===== src/rtl/grant_controller.sv =====
// rtl/grant_controller.sv - registered, held, aged one-hot grant around a combinational priority arbiter
module grant_controller #(
   parameter int N          = 8,
   parameter int PRIO_BITS  = 3,
   parameter int SEL_W      = 3,
   parameter int AGE_PERIOD = 4
) (
   input  logic                   clk,
   input  logic                   rst,
   input  logic [N-1:0]           req_i,
   input  logic [N-1:0]           done_i,
   input  logic [N*PRIO_BITS-1:0] base_prio_i,
   output logic [N-1:0]           arb_req_o,
   output logic [N*PRIO_BITS-1:0] arb_prio_o,
   input  logic                   arb_req_i,
   input  logic [SEL_W-1:0]       arb_sel_i,
   output logic [N-1:0]           gnt_o,
   output logic                   gnt_valid_o,
   output logic [SEL_W-1:0]       gnt_sel_o,
   output logic [PRIO_BITS-1:0]   gnt_prio_o
);

   localparam int PW = (AGE_PERIOD > 1) ? $clog2(AGE_PERIOD) : 1;

   typedef enum logic [1:0] {IDLE, GRANT, RELEASE} state_t;

   state_t               state;
   logic [PRIO_BITS-1:0] age  [N];
   logic [PRIO_BITS-1:0] base [N];
   logic [PRIO_BITS-1:0] eff  [N];
   logic [PW-1:0]        presc;
   logic                 tick;
   logic                 take;

   assign tick = (presc == PW'(AGE_PERIOD - 1));
   assign take = (state == IDLE) && arb_req_i;

   // Only offer requests to the arbiter while idle; reset masks them at once
   assign arb_req_o = ((state == IDLE) && !rst) ? req_i : '0;

   // Effective priority = base minus age, floored at zero
   always_comb begin
      arb_prio_o = '0;
      for (int k = 0; k < N; k++) begin
         base[k] = base_prio_i[k*PRIO_BITS +: PRIO_BITS];
         eff[k]  = (base[k] > age[k]) ? (base[k] - age[k]) : '0;
         arb_prio_o[k*PRIO_BITS +: PRIO_BITS] = eff[k];
      end
   end

   // Free-running aging prescaler, wraps at AGE_PERIOD-1
   always_ff @(posedge clk or posedge rst) begin
      if (rst) begin
         presc <= '0;
      end else if (tick) begin
         presc <= '0;
      end else begin
         presc <= presc + PW'(1);
      end
   end

   // Age waiting requesters on each tick; clear on grant or when the request drops
   always_ff @(posedge clk or posedge rst) begin
      if (rst) begin
         for (int k = 0; k < N; k++) age[k] <= '0;
      end else begin
         for (int k = 0; k < N; k++) begin
            if (!req_i[k] || (take && (arb_sel_i == SEL_W'(k)))) begin
               age[k] <= '0;
            end else if (tick && !(gnt_valid_o && (gnt_sel_o == SEL_W'(k)))
                         && (age[k] < base[k])) begin
               age[k] <= age[k] + PRIO_BITS'(1);
            end
         end
      end
   end

   // Grant FSM: capture the arbiter winner, hold until release, then one dead cycle
   always_ff @(posedge clk or posedge rst) begin
      if (rst) begin
         state       <= IDLE;
         gnt_o       <= '0;
         gnt_valid_o <= 1'b0;
         gnt_sel_o   <= '0;
         gnt_prio_o  <= '0;
      end else begin
         case (state)
            IDLE: begin
               if (arb_req_i) begin
                  gnt_o       <= N'(1) << arb_sel_i;
                  gnt_sel_o   <= arb_sel_i;
                  gnt_prio_o  <= eff[arb_sel_i];
                  gnt_valid_o <= 1'b1;
                  state       <= GRANT;
               end
            end
            GRANT: begin
               if (done_i[gnt_sel_o] || !req_i[gnt_sel_o]) begin
                  gnt_o       <= '0;
                  gnt_valid_o <= 1'b0;
                  state       <= RELEASE;
               end
            end
            RELEASE: begin
               state <= IDLE;
            end
            default: begin
               state <= IDLE;
            end
         endcase
      end
   end

endmodule


===== config.mk =====
export PLATFORM = asap7
export DESIGN_NAME = grant_controller
export DESIGN_NICKNAME = d
export VERILOG_FILES = /design/src/rtl/grant_controller.sv
export SDC_FILE = /design/constraint.sdc
export NUM_CORES = 1
export LEC_CHECK = 0
export BUFFER_PORTS_ARGS = -buffer_cell BUFx2_ASAP7_75t_R
export CAP_MARGIN = 10
export CORE_ASPECT_RATIO = 1.25
export CORE_MARGIN = 1
export CORE_UTILIZATION = 50
export CORNER = WC
export CTS_CLUSTER_SIZE = 25
export DETAILED_ROUTE_END_ITERATION = 16
export GPL_TIMING_DRIVEN = 0
export PLACE_DENSITY_LB_ADDON = 0.25
export REMOVE_ABC_BUFFERS = 1
export SYNTH_ARGS = -nofsm -noshare
export SYNTH_HDL_FRONTEND = slang
export SYNTH_SLANG_ARGS = --single-unit

===== constraint.sdc =====
# times in ps, capacitances in fF
create_clock -name clk -period 440 [get_ports clk]
set_input_delay 22 -clock clk [delete_from_list [all_inputs] [get_ports clk]]
set_output_delay 22 -clock clk [all_outputs]
set_load 1 [all_outputs]

==> reports/summary.txt, run 1 <==
Placed Cells -> 585
first-pass GRT wire length -> 1.93 mm
Syn-to-layout area delta -> 33.5%
num rows -> 41
crit path max fanout -> 4
Req. time, crit path -> 501 ps
DR WL/cell -> 1.86 um
Slew @ Worst Pin -> 114 ps
drt total wl -> 1.23 mm
power per cell area -> 5650 nW/um^2
DRC violations left -> 0
Hold Crit Class -> input pin to flop
Post-synth top cells -> 43 x DFFASRHQNx1, 39 x INVx1, 35 x AND2x2, 35 x AND3x1, 24 x AO21x1
Syn. warnings -> 1
Via density -> 6.61
post-route ant nets -> 0
Pre-antenna DRT Iters -> 4
CTS Sinks -> 43
clock latency at the later pin of the worst-skew pair -> 84 ps
TritonCTS clock tree -> built
fillcell total -> 556
DRT iter0 DRCs -> 89
largest family of logic cells by synthesized area -> simple AND/OR/NAND/NOR gates
Core Area -> 99.2 um^2
CTS buffer count -> 5
Post-Layout Cell Count -> 658
Setup-failing EPs final -> 6
root buf cell -> BUFx4
Synth async-reset ratio -> 100%
via count -> 4348
height of the chip -> 13.2 um
routability cong. -> 0.557
Max IR drop VDD -> 3.14 mV
maxcap violations -> 0
Post-Synthesis Cells -> 383
post-synthesis compound-gate area fraction -> 20.8%
xor/xnor share of the synthesized area -> 8.57%
remaining global-route overflow -> 0
Crit. End Element -> flop
Netlist cell types -> 38
RSZ-0062 raised after global routing -> true
final core occ -> 68.0%
Final WS setup -> -13.3 ps
Achievable Freq -> 2210 MHz
Synth top area share -> 32.3%
layout cell share with drive strength beyond 1 -> 50.9%
Tot GR Track Use -> 10.2%
failing checks -> negative setup slack
pin count of the biggest net entering global routing -> 21
Leakage Power -> 760 nW
Die Wd -> 11.0 um
Clock Path Buffers -> 2
post-synthesis sequential area ratio -> 32.3%
Initial Util -> 50.9%
final hold viol count -> 0
area leader, netlist -> DFFASRHQNx1
vias in the first global route -> 4149
Worst Setup Start Kind -> flop
most numerous cell in the Yosys netlist -> DFFASRHQNx1
status -> finished, violations left
Setup CP Type -> flop to flop
syn_area_per_cell -> 0.132 um^2
max-slew violation count -> 0
io pins -> 93
die area -> 146 um^2
HPWL after DPL -> 927 um
adder-cell share of the synthesized area -> 4.27%
Cell Area, Synth -> 50.5 um^2
relative slew slack -> 64.5%
top cells by area, synth -> DFFASRHQNx1 32%, AND2x2 6.1%, AND3x1 6.1%
ant diodes -> 0
Clock Skews -> 5.21 ps
simple-gate share of the synthesized area -> 28.0%
Port Buffers -> 92
nets -> 629
Final Cycle Share -> 103%
H-tree depth -> 2
data arrival time of the worst path -> 515 ps
#FFs+latches synth -> 43
clock slew at reported path FFs -> 38 ps
Final min period -> 453 ps
ys flop type -> DFFASRHQNx1
-- worst paths after layout --
| kind | startpoint | end | slack (ps) | cells past startpoint |
|---|---|---|---|---|
| max | age[3] | age[4] | -13 | 8 |
| min in group asynchronous | rst | age[17] | 28 | 5 |
| min reg2reg | presc[0] | presc[0] | 89 | 0 |
| min | arb_sel_i[2] | gnt_prio_o[2] | 11 | 3 |
| max reg2reg | age[3] | age[4] | -13 | 8 |
| max in group asynchronous | rst | age[23] | 375 | 5 |
-- timing repair --
item,4_1_cts,5_1_grt
setup buffers,34,13
endpoints found under the setup margin,61,39
hold endpoints to repair,50,0
gates cloned,0,0
resized for setup,14,14
pin swaps,18,36
hold buffers,18,0
-- cell usage in the layout, fill, tap and decap left out, types with 7 or more instances in the layout --
cell type    instances
BUFx2              131
DFFASRHQNx1         43
TIEHIx1             43
INVx1               33
AND2x2              32
AND3x1              32
AO21x1              24
BUFx3               22
OR3x1               18
OR2x2               16
NAND2x1             15
OAI21x1             15
NOR2x1              14
XNOR2x2             14
OA21x2              13
XOR2x2              13
AOI21x1              8
AND4x1               8
OA211x2              8
FAx1                 8
INVx2                7
-- layer usage --
layer / track usage [%] / vias to the layer above / wire length [um] / part of all wire (%)
M7: 0 / - / 0 / 0
M6: 0 / 0 / 0 / 0
M5: 3.09 / 0 / 45 / 3.7
M4: 3.05 / 50 / 135 / 11
M3: 21.9 / 293 / 648 / 53
M2: 21.3 / 2370 / 395 / 32
M1: - / 1635 / - / -
-- cell families after synthesis --
family,count (synthesis)
flip-flops,43
other,1
adder cells (fa/ha/maj),12
AND/OR/NAND/NOR,153
buffers and inverters,56
XOR/XNOR,27
AO/OA/AOI/OAI,91
-- critical path, stage by stage (launching register included) --
cell,delay (ps)
DFFASRHQNx1,96
NOR2x1,28
FAx1,50
MAJx2,62
INVx1,14
OR4x1,60
OR2x2,47
XNOR2x2,45
AND2x2,28
-- per-stage QoR --
stage / total power (W) / area [um^2] / setup WS, ps / TNS, ps / hold slack, ps
finish: 0.000382 / 67.5 / -13.3 / -53.1 / 11.1
CTS: 0.000376 / 66.1 / -11.6 / -40.4 / 10.2
global route: 0.000396 / 67.5 / -24.7 / -165 / 9.34
global placement: 0.000298 / 60.2 / -120 / -3052 / 57.8
detailed placement: 0.000301 / 60.7 / -114 / -2162 / 38.8
floorplan: 0.000243 / 51.1 / -42.6 / -549 / 22.6
-- registers in the layout (all words and copies together) (netlist names) --
| signal | count |
|---|---|
| state | 2 |
| gnt_prio_o | 3 |
| presc | 2 |
| gnt_o | 8 |
| gnt_valid_o | 1 |
| gnt_sel_o | 3 |
| age | 24 |
-- power breakdown --
part	switching, W	total (W)	internal, W
logic	0.000103	0.000210	0.000107
clock network	0.0000305	0.0000607	0.0000302
registers	0.0000176	0.000110	0.0000928
-- area by class of cell --
class | instances | area, um^2 | share of cell area, %
sequential | 43 | 16.3 | 24.2
timing repair buffer | 159 | 12.6 | 18.6
clock inverter | 1 | 0.0729 | 0.108
multi-input combinational | 283 | 31.5 | 46.7
tap | 82 | 2.39 | 3.54
clock buffer | 7 | 0.889 | 1.32
inverter | 40 | 1.85 | 2.74
tie | 43 | 1.88 | 2.79
Power figures use the tool's default switching activity.
==> inputs of run 2 (changes only) <==
Settings changed: RECOVER_POWER set to 50, REMOVE_ABC_BUFFERS 1 to not set.
==> run 2 against run 1 <==
Net effect:
- the run still ends with negative setup slack unresolved
- power grew 2.9%
- flip-flop and latch count is the same
- worst hold slack lost 6.0 ps
- non-clock buffer count grew 7
- routed wire length grew 3.4%
- count of clock-buffer cells in the layout grew 1
- register-to-register slack gained 4 ps
==> reports/summary.txt, run 2 (same netlist as run 1, synthesis figures left out) <==
TritonCTS clock tree -> built
via count -> 4411 (+1.4%)
relative slew slack -> 46.9% (-18 points)
first-pass GRT wire length -> 1.97 mm (+1.8%)
Final min period -> 450 ps (-3.66 ps)
Worst Setup Start Kind -> flop
internal power -> 0.000238 W (+3.4%)
failing checks -> negative setup slack
H-tree depth -> 2 (unchanged)
Core Area -> 99.2 um^2 (unchanged)
commonest non-fill, non-tap cell in the layout -> BUFx2
Final Cycle Share -> 102% (-0.83 points)
die area -> 146 um^2 (unchanged)
post-route ant nets -> 0 (unchanged)
Tot GR Track Use -> 10.4% (+0.22 points)
Port Buffers -> 89 (-3.3%)
Die Wd -> 11.0 um (unchanged)
Setup CP Type -> flop to flop
Setup-failing EPs final -> 6 (unchanged)
sequential power share -> 27.4% (-1.6 points)
sw power -> 0.000154 W (+2.2%)
Reg2Reg Depth -> 9 (+1)
WHS Endpoint -> gnt_prio_o[0]
remaining global-route overflow -> 0 (unchanged)
switching share of total power -> 39.2% (-0.28 points)
Leakage Power -> 765 nW (+0.57%)
maxcap violations -> 0 (unchanged)
CTS buffer count -> 5 (unchanged)
Crit. End Element -> flop
Final WS setup -> -9.61 ps (+3.66 ps)
R2R Path End -> age[22]
Reg2Reg Launch Point -> age[21]
routability cong. -> 0.581 (+4.3%)
DRT iter0 DRCs -> 84 (-5.6%)
pre-CTS setup slack -> -53.0 ps (+60.6 ps)
num rows -> 41 (unchanged)
final core occ -> 68.4% (+0.40 points)
Comb power frac -> 58.4% (+3.3 points)
pin count of the biggest net entering global routing -> 21 (unchanged)
hold wc startpoint -> arb_sel_i[2]
Hold Crit Class -> input pin to flop
FF-to-FF setup slack -> -10 ps (+4 ps)
clock power share -> 14.2% (-1.7 points)
clock latency at the later pin of the worst-skew pair -> 82 ps (-2 ps)
power per cell area -> 5790 nW/um^2 (+2.3%)
Largest regs -> age: 24 flops, gnt_o: 8 flops
Largest register FFs -> 24 (unchanged)
HPWL after DPL -> 971 um (+4.7%)
data arrival time of the worst path -> 507 ps (-8 ps)
final hold viol count -> 0 (unchanged)
crit path max fanout -> 5 (+1)
max-slew violation count -> 0 (unchanged)
Via density -> 6.63 (+0.38%)
DRC violations left -> 0 (unchanged)
Max IR drop VDD -> 2.81 mV (-10%)
root buf cell -> BUFx4
ant diodes -> 0 (unchanged)
Pre-antenna DRT Iters -> 4 (unchanged)
clock slew at reported path FFs -> 37 ps (about the same)
Clock Path Buffers -> 2 (unchanged)
Largest Register -> age
height of the chip -> 13.2 um (unchanged)
CTS Sinks -> 43 (unchanged)
hold path cells -> 3 (unchanged)
layout cell share with drive strength beyond 1 -> 51.3% (+0.42 points)
commonest cells after routing, fill and taps aside -> 138 x BUFx2, 43 x DFFASRHQNx1, 43 x TIEHIx1, 34 x INVx1, 33 x AND3x1
RSZ-0062 raised after global routing -> true
Req. time, crit path -> 497 ps (-5 ps)
Slew @ Worst Pin -> 170 ps (+56.2 ps)
status -> finished, violations left
vias in the first global route -> 4148 (-0.024%)
Final Instance Area -> 67.9 um^2 (+0.58%)
Achievable Freq -> 2220 MHz (+0.81%)
Placed Area -> 61.8 um^2 (+1.8%)
io pins -> 93 (unchanged)
nets -> 636 (+1.1%)
Clock Skews -> 6.35 ps (+1.14 ps)
Syn-to-layout area delta -> 34.3%
DR WL/cell -> 1.91 um (+2.3%)
Initial Util -> 50.9% (unchanged)
drt total wl -> 1.27 mm (+3.4%)
-- run 2: changes by cell type in the layout (fill, tap and decap cells not counted), sizes merged --
cell / before / now
BUF: 166 / 174
INV: 41 / 40
-- run 2: how the worst max path moves through the flow --
| stage | from | end | cells after the start |
|---|---|---|---|
| finish | age[21] | age[22] | 9 |
| CTS | age[21] | arb_prio_o[1] | 7 |
| global route | age[21] | age[22] | 9 |
| floorplan | age[19] | age[19] | 6 |
| global placement | rst | arb_req_o[7] | 5 |
| detailed placement | age[13] | gnt_prio_o[2] | 7 |
-- run 2: final cells by class --
class / count / area (um^2)
plain buffers: 14 / 1.25
clock buffers: 8 / 0.860
fillers: 555 / 31.4
inverters: 40 / 1.84
multi-input cells: 283 / 31.6
flip-flops and latches: 43 / 16.3
well taps: 82 / 2.39
tie cells: 43 / 1.88
repair buffers: 152 / 11.8
-- run 2: metrics by stage --
| step | setup TNS [ps] | hold WS [ps] | power, W | cells |
|---|---|---|---|---|
| finish | -25.3 | 5.04 | 0.000393 | 665 |
| global route | -152 | 4.24 | 0.000407 | 665 |
| CTS | -43.3 | 1.69 | 0.000377 | 647 |
| detailed placement | -662 | 48.9 | 0.000314 | 598 |
| global placement | -1504 | 58.5 | 0.000311 | 596 |
| floorplan | -111 | 22.6 | 0.000257 | 425 |
-- run 2: power groups by stage --
stage          sequential (W)  combinational, W  clock [W]
2_1_floorplan        0.000109          0.000148          0
3_3_place_gp         0.000111          0.000200          0
3_5_place_dp         0.000111          0.000202          0
4_1_cts              0.000108          0.000213  0.0000564
5_1_grt              0.000109          0.000239  0.0000591
6_report             0.000108          0.000229  0.0000557
-- run 2: layer usage --
metal  share of wire [%]  GRT usage (%)  routed length, um
M3                    54           23.0                683
M5                   4.3           3.62                 54
M7                     0              0                  0
M6                     0              0                  0
M4                   9.9           2.47                126
M2                    32           21.3                403
-- run 2: critical path: stages (launching register included) --
cell	delay [ps]
DFFASRHQNx1	99
OR2x2	46
FAx1	30
INVx1	28
OA21x2	33
MAJx2	46
BUFx3	35
AND3x1	31
XNOR2x2	43
AND3x1	35
-- run 2: timing repair --
| action | in CTS | in global routing |
|---|---|---|
| gates cloned | 0 | 1 |
| gates resized for setup | 8 | 18 |
| hold buffers | 15 | 1 |
| hold endpoints to repair | 38 | 1 |
| pin swaps | 12 | 28 |
| setup endpoints to repair | 43 | 35 |
| setup buffers | 28 | 16 |
==> inputs of run 3 (changes only) <==
Settings changed: ABC_AREA set to 1, CORE_UTILIZATION 50 to 51.
==> run 3 against run 2 <==
Net effect:
- the run still ends with negative setup slack unresolved
- sequential share of layout area fell by 1.5 points
- clock power is 22% higher
- area after synthesis increased by 7.8%
- largest cell class unchanged
- highest routed layer unchanged
==> reports/summary.txt, run 3 <==
Bufs and invs on worst path -> 3 (+1)
DRT iter0 DRCs -> 29 (-65%)
commonest non-fill, non-tap cell in the layout -> BUFx2
Syn-to-layout area delta -> 33.2%
Max IR drop VDD -> 2.38 mV (-15%)
Crit. End Element -> output port
nets -> 705 (+11%)
Final min period -> 444 ps (-5.28 ps)
Clock Skews -> 4.86 ps (-1.49 ps)
Largest Register -> age
remaining global-route overflow -> 0 (unchanged)
xor/xnor share of the synthesized area -> 4.12% (-4.4 points)
RSZ-0062 raised after global routing -> true
Die Wd -> 11.2 um (+2.3%)
Syn. warnings -> 1 (unchanged)
Port Buffers -> 92 (+3.4%)
Leakage Power -> 768 nW (+0.45%)
internal power -> 0.000228 W (-4.2%)
Core Area -> 104 um^2 (+4.9%)
data arrival time of the worst path -> 422 ps (-84 ps)
crit path max fanout -> 3 (-2)
switching share of total power -> 42.6% (+3.4 points)
relative slew slack -> 58.0% (+11 points)
clock power share -> 17.1% (+2.9 points)
Largest register FFs -> 24 (unchanged)
pin count of the biggest net entering global routing -> 21 (unchanged)
root buf cell -> BUFx4
Comb power frac -> 58.8% (+0.4 points)
final hold viol count -> 0 (unchanged)
adder-cell share of the synthesized area -> 3.00% (-1.3 points)
Synth top area share -> 29.9% (-2.3 points)
power per cell area -> 5500 nW/um^2 (-5.0%)
drt total wl -> 1.21 mm (-4.7%)
total power -> 0.000399 W (+1.5%)
commonest cells after routing, fill and taps aside -> 155 x BUFx2, 72 x INVx1, 50 x NAND2x1, 43 x DFFASRHQNx1, 43 x TIEHIx1
final core occ -> 69.7% (+1.3 points)
area leader, netlist -> DFFASRHQNx1
Post-synth top cells -> 76 x INVx1, 53 x NAND2x1, 43 x DFFASRHQNx1, 43 x NOR2x1
sw power -> 0.000170 W (+10%)
Final Instance Area -> 72.5 um^2 (+6.9%)
largest family of logic cells by synthesized area -> simple AND/OR/NAND/NOR gates
Hold Crit Class -> input pin to flop
via count -> 4451 (+0.91%)
Slew @ Worst Pin -> 134 ps (-35.4 ps)
vias in the first global route -> 4372 (+5.4%)
Max stage delay on crit path -> 101 ps (+2 ps)
die area -> 152 um^2 (+4.7%)
Largest regs -> age: 24 flops, gnt_o: 8 flops
max-slew violation count -> 0 (unchanged)
post-synthesis sequential area ratio -> 29.9% (-2.3 points)
num rows -> 42 (+2.4%)
Post-Synthesis Cells -> 438 (+14%)
TritonCTS clock tree -> built
Netlist cell types -> 34 (-11%)
hold_ws -> 3.32 ps (-1.71 ps)
routability cong. -> 0.573 (-1.4%)
cells along the critical path -> OR2x2, FAx1, INVx1, OA21x2, OA21x2, OAI21x1, INVx1, BUFx3
Req. time, crit path -> 418 ps (-79 ps)
most numerous cell in the Yosys netlist -> INVx1
Initial Util -> 52.3% (+1.4 points)
HPWL after DPL -> 977 um (+0.56%)
syn_area_per_cell -> 0.124 um^2 (-5.7%)
Clock Path Buffers -> 2 (unchanged)
ant diodes -> 0 (unchanged)
sequential power share -> 24.1% (-3.3 points)
Placed Area -> 66.1 um^2 (+7.0%)
io pins -> 93 (unchanged)
clock slew at reported path FFs -> 38 ps (about the same)
layout cell share with drive strength beyond 1 -> 40.5% (-11 points)
fillcell total -> 592 (+6.7%)
Max stage delay cell, worst path -> DFFASRHQNx1
DR WL/cell -> 1.64 um (-14%)
Synth async-reset ratio -> 100% (unchanged)
CTS buffer count -> 5 (unchanged)
Pre-antenna DRT Iters -> 6 (+2)
simple-gate share of the synthesized area -> 32.7% (+4.7 points)
height of the chip -> 13.6 um (+2.4%)
Final WS setup -> -4.32 ps (+5.28 ps)
post-synthesis compound-gate area fraction -> 21.0% (+0.24 points)
Via density -> 6.05 (-8.8%)
Setup CP Type -> flop to output port
Setup-failing EPs final -> 3 (-3)
#FFs+latches synth -> 43 (unchanged)
failing checks -> negative setup slack
Final Cycle Share -> 101% (-1.2 points)
DRC violations left -> 0 (unchanged)
maxcap violations -> 0 (unchanged)
ys flop type -> DFFASRHQNx1
CTS Sinks -> 43 (unchanged)
Worst Setup Start Kind -> flop
Cell Area, Synth -> 54.5 um^2 (+7.8%)
top cells by area, synth -> DFFASRHQNx1 30%, NAND2x1 8.5%, AOI21x1 7.1%
first-pass GRT wire length -> 1.94 mm (-1.5%)
clock latency at the later pin of the worst-skew pair -> 83 ps (about the same)
post-route ant nets -> 0 (unchanged)
CP delay by family, top -> flip-flops
Achievable Freq -> 2250 MHz (+1.2%)
status -> finished, violations left
H-tree depth -> 2 (unchanged)
Tot GR Track Use -> 9.83% (-0.54 points)
==> run 3: cell count changes after synthesis, moves of 14 or more <==
cell     delta
AO21x1     -14
NAND2x1    +38
OAI21x1    +18
INVx1      +37
AOI21x1    +25
NOR2x1     +28
AND3x1     -19
==> run 3: cell families after synthesis <==
group	count (synthesis)
other	1
AO/OA/AOI/OAI	101
AND/OR/NAND/NOR	180
buffers and inverters	91
XOR/XNOR	14
adder cells (fa/ha/maj)	8
flip-flops	43
==> run 3: area by class of cell <==
type / instances / area, um^2 / area share, %
tie: 43 / 1.88 / 2.59
timing repair buffer: 168 / 12.6 / 17.3
inverter: 81 / 3.85 / 5.31
sequential: 43 / 16.3 / 22.5
clock buffer: 8 / 1.12 / 1.55
multi-input combinational: 303 / 33.4 / 46.1
buffer: 6 / 0.919 / 1.27
tap: 84 / 2.45 / 3.38
==> run 3: per-layer routing <==
| layer | share of wire (%) | track usage (%) | vias up | wire length (um) |
|---|---|---|---|---|
| M7 | 0 | 0 | - | 0 |
| M1 | - | - | 1748 | - |
| M5 | 4.5 | 3.21 | 0 | 54 |
| M6 | 0 | 0 | 0 | 0 |
| M2 | 31 | 19.5 | 2407 | 375 |
| M4 | 11 | 3.15 | 59 | 131 |
| M3 | 53 | 21.8 | 237 | 646 |
==> run 3: repair_timing <==
action | CTS | global route
hold buffers | 17 | 0
endpoints found under the hold margin | 35 | 0
gates resized for setup | 7 | 10
endpoints found under the setup margin | 33 | 34
pin swaps | 15 | 19
setup buffers | 25 | 33
==> run 3: per-stage QoR <==
stage,std cells,setup WS (ps),setup TNS [ps]
floorplan,480,10.6,0
global placement,656,-50.0,-370
detailed placement,659,-18.0,-49.2
CTS,707,-27.8,-101
global route,736,-22.9,-88.5
finish,736,-4.32,-8.61
==> run 3: power by group through the flow <==
stage          Sequential (W)  Clock (W)  Combinational, W
5_1_grt             0.0000973  0.0000712          0.000245
3_3_place_gp         0.000101          0          0.000204
4_1_cts             0.0000961  0.0000686          0.000224
2_1_floorplan       0.0000995          0          0.000158
6_report            0.0000961  0.0000680          0.000235
3_5_place_dp         0.000101          0          0.000208
==> run 3: final timing paths <==
| path | from | to | slack [ps] | cells after the start |
|---|---|---|---|---|
| setup / recovery | age[21] | arb_prio_o[0] | -4 | 8 |
| min in group asynchronous | rst | age[5] | 16 | 5 |
| hold reg to reg | gnt_o[4] | gnt_o[4] | 82 | 1 |
| hold / removal | arb_sel_i[2] | gnt_prio_o[1] | 3 | 4 |
| max in group asynchronous | rst | age[12] | 256 | 6 |
| setup reg to reg | age[21] | age[22] | -0.1 | 9 |
==> run 3: worst min-delay path, stage by stage <==
cell	delay [ps]
BUFx2	24
BUFx2	33
AOI21x1	20
AOI21x1	13
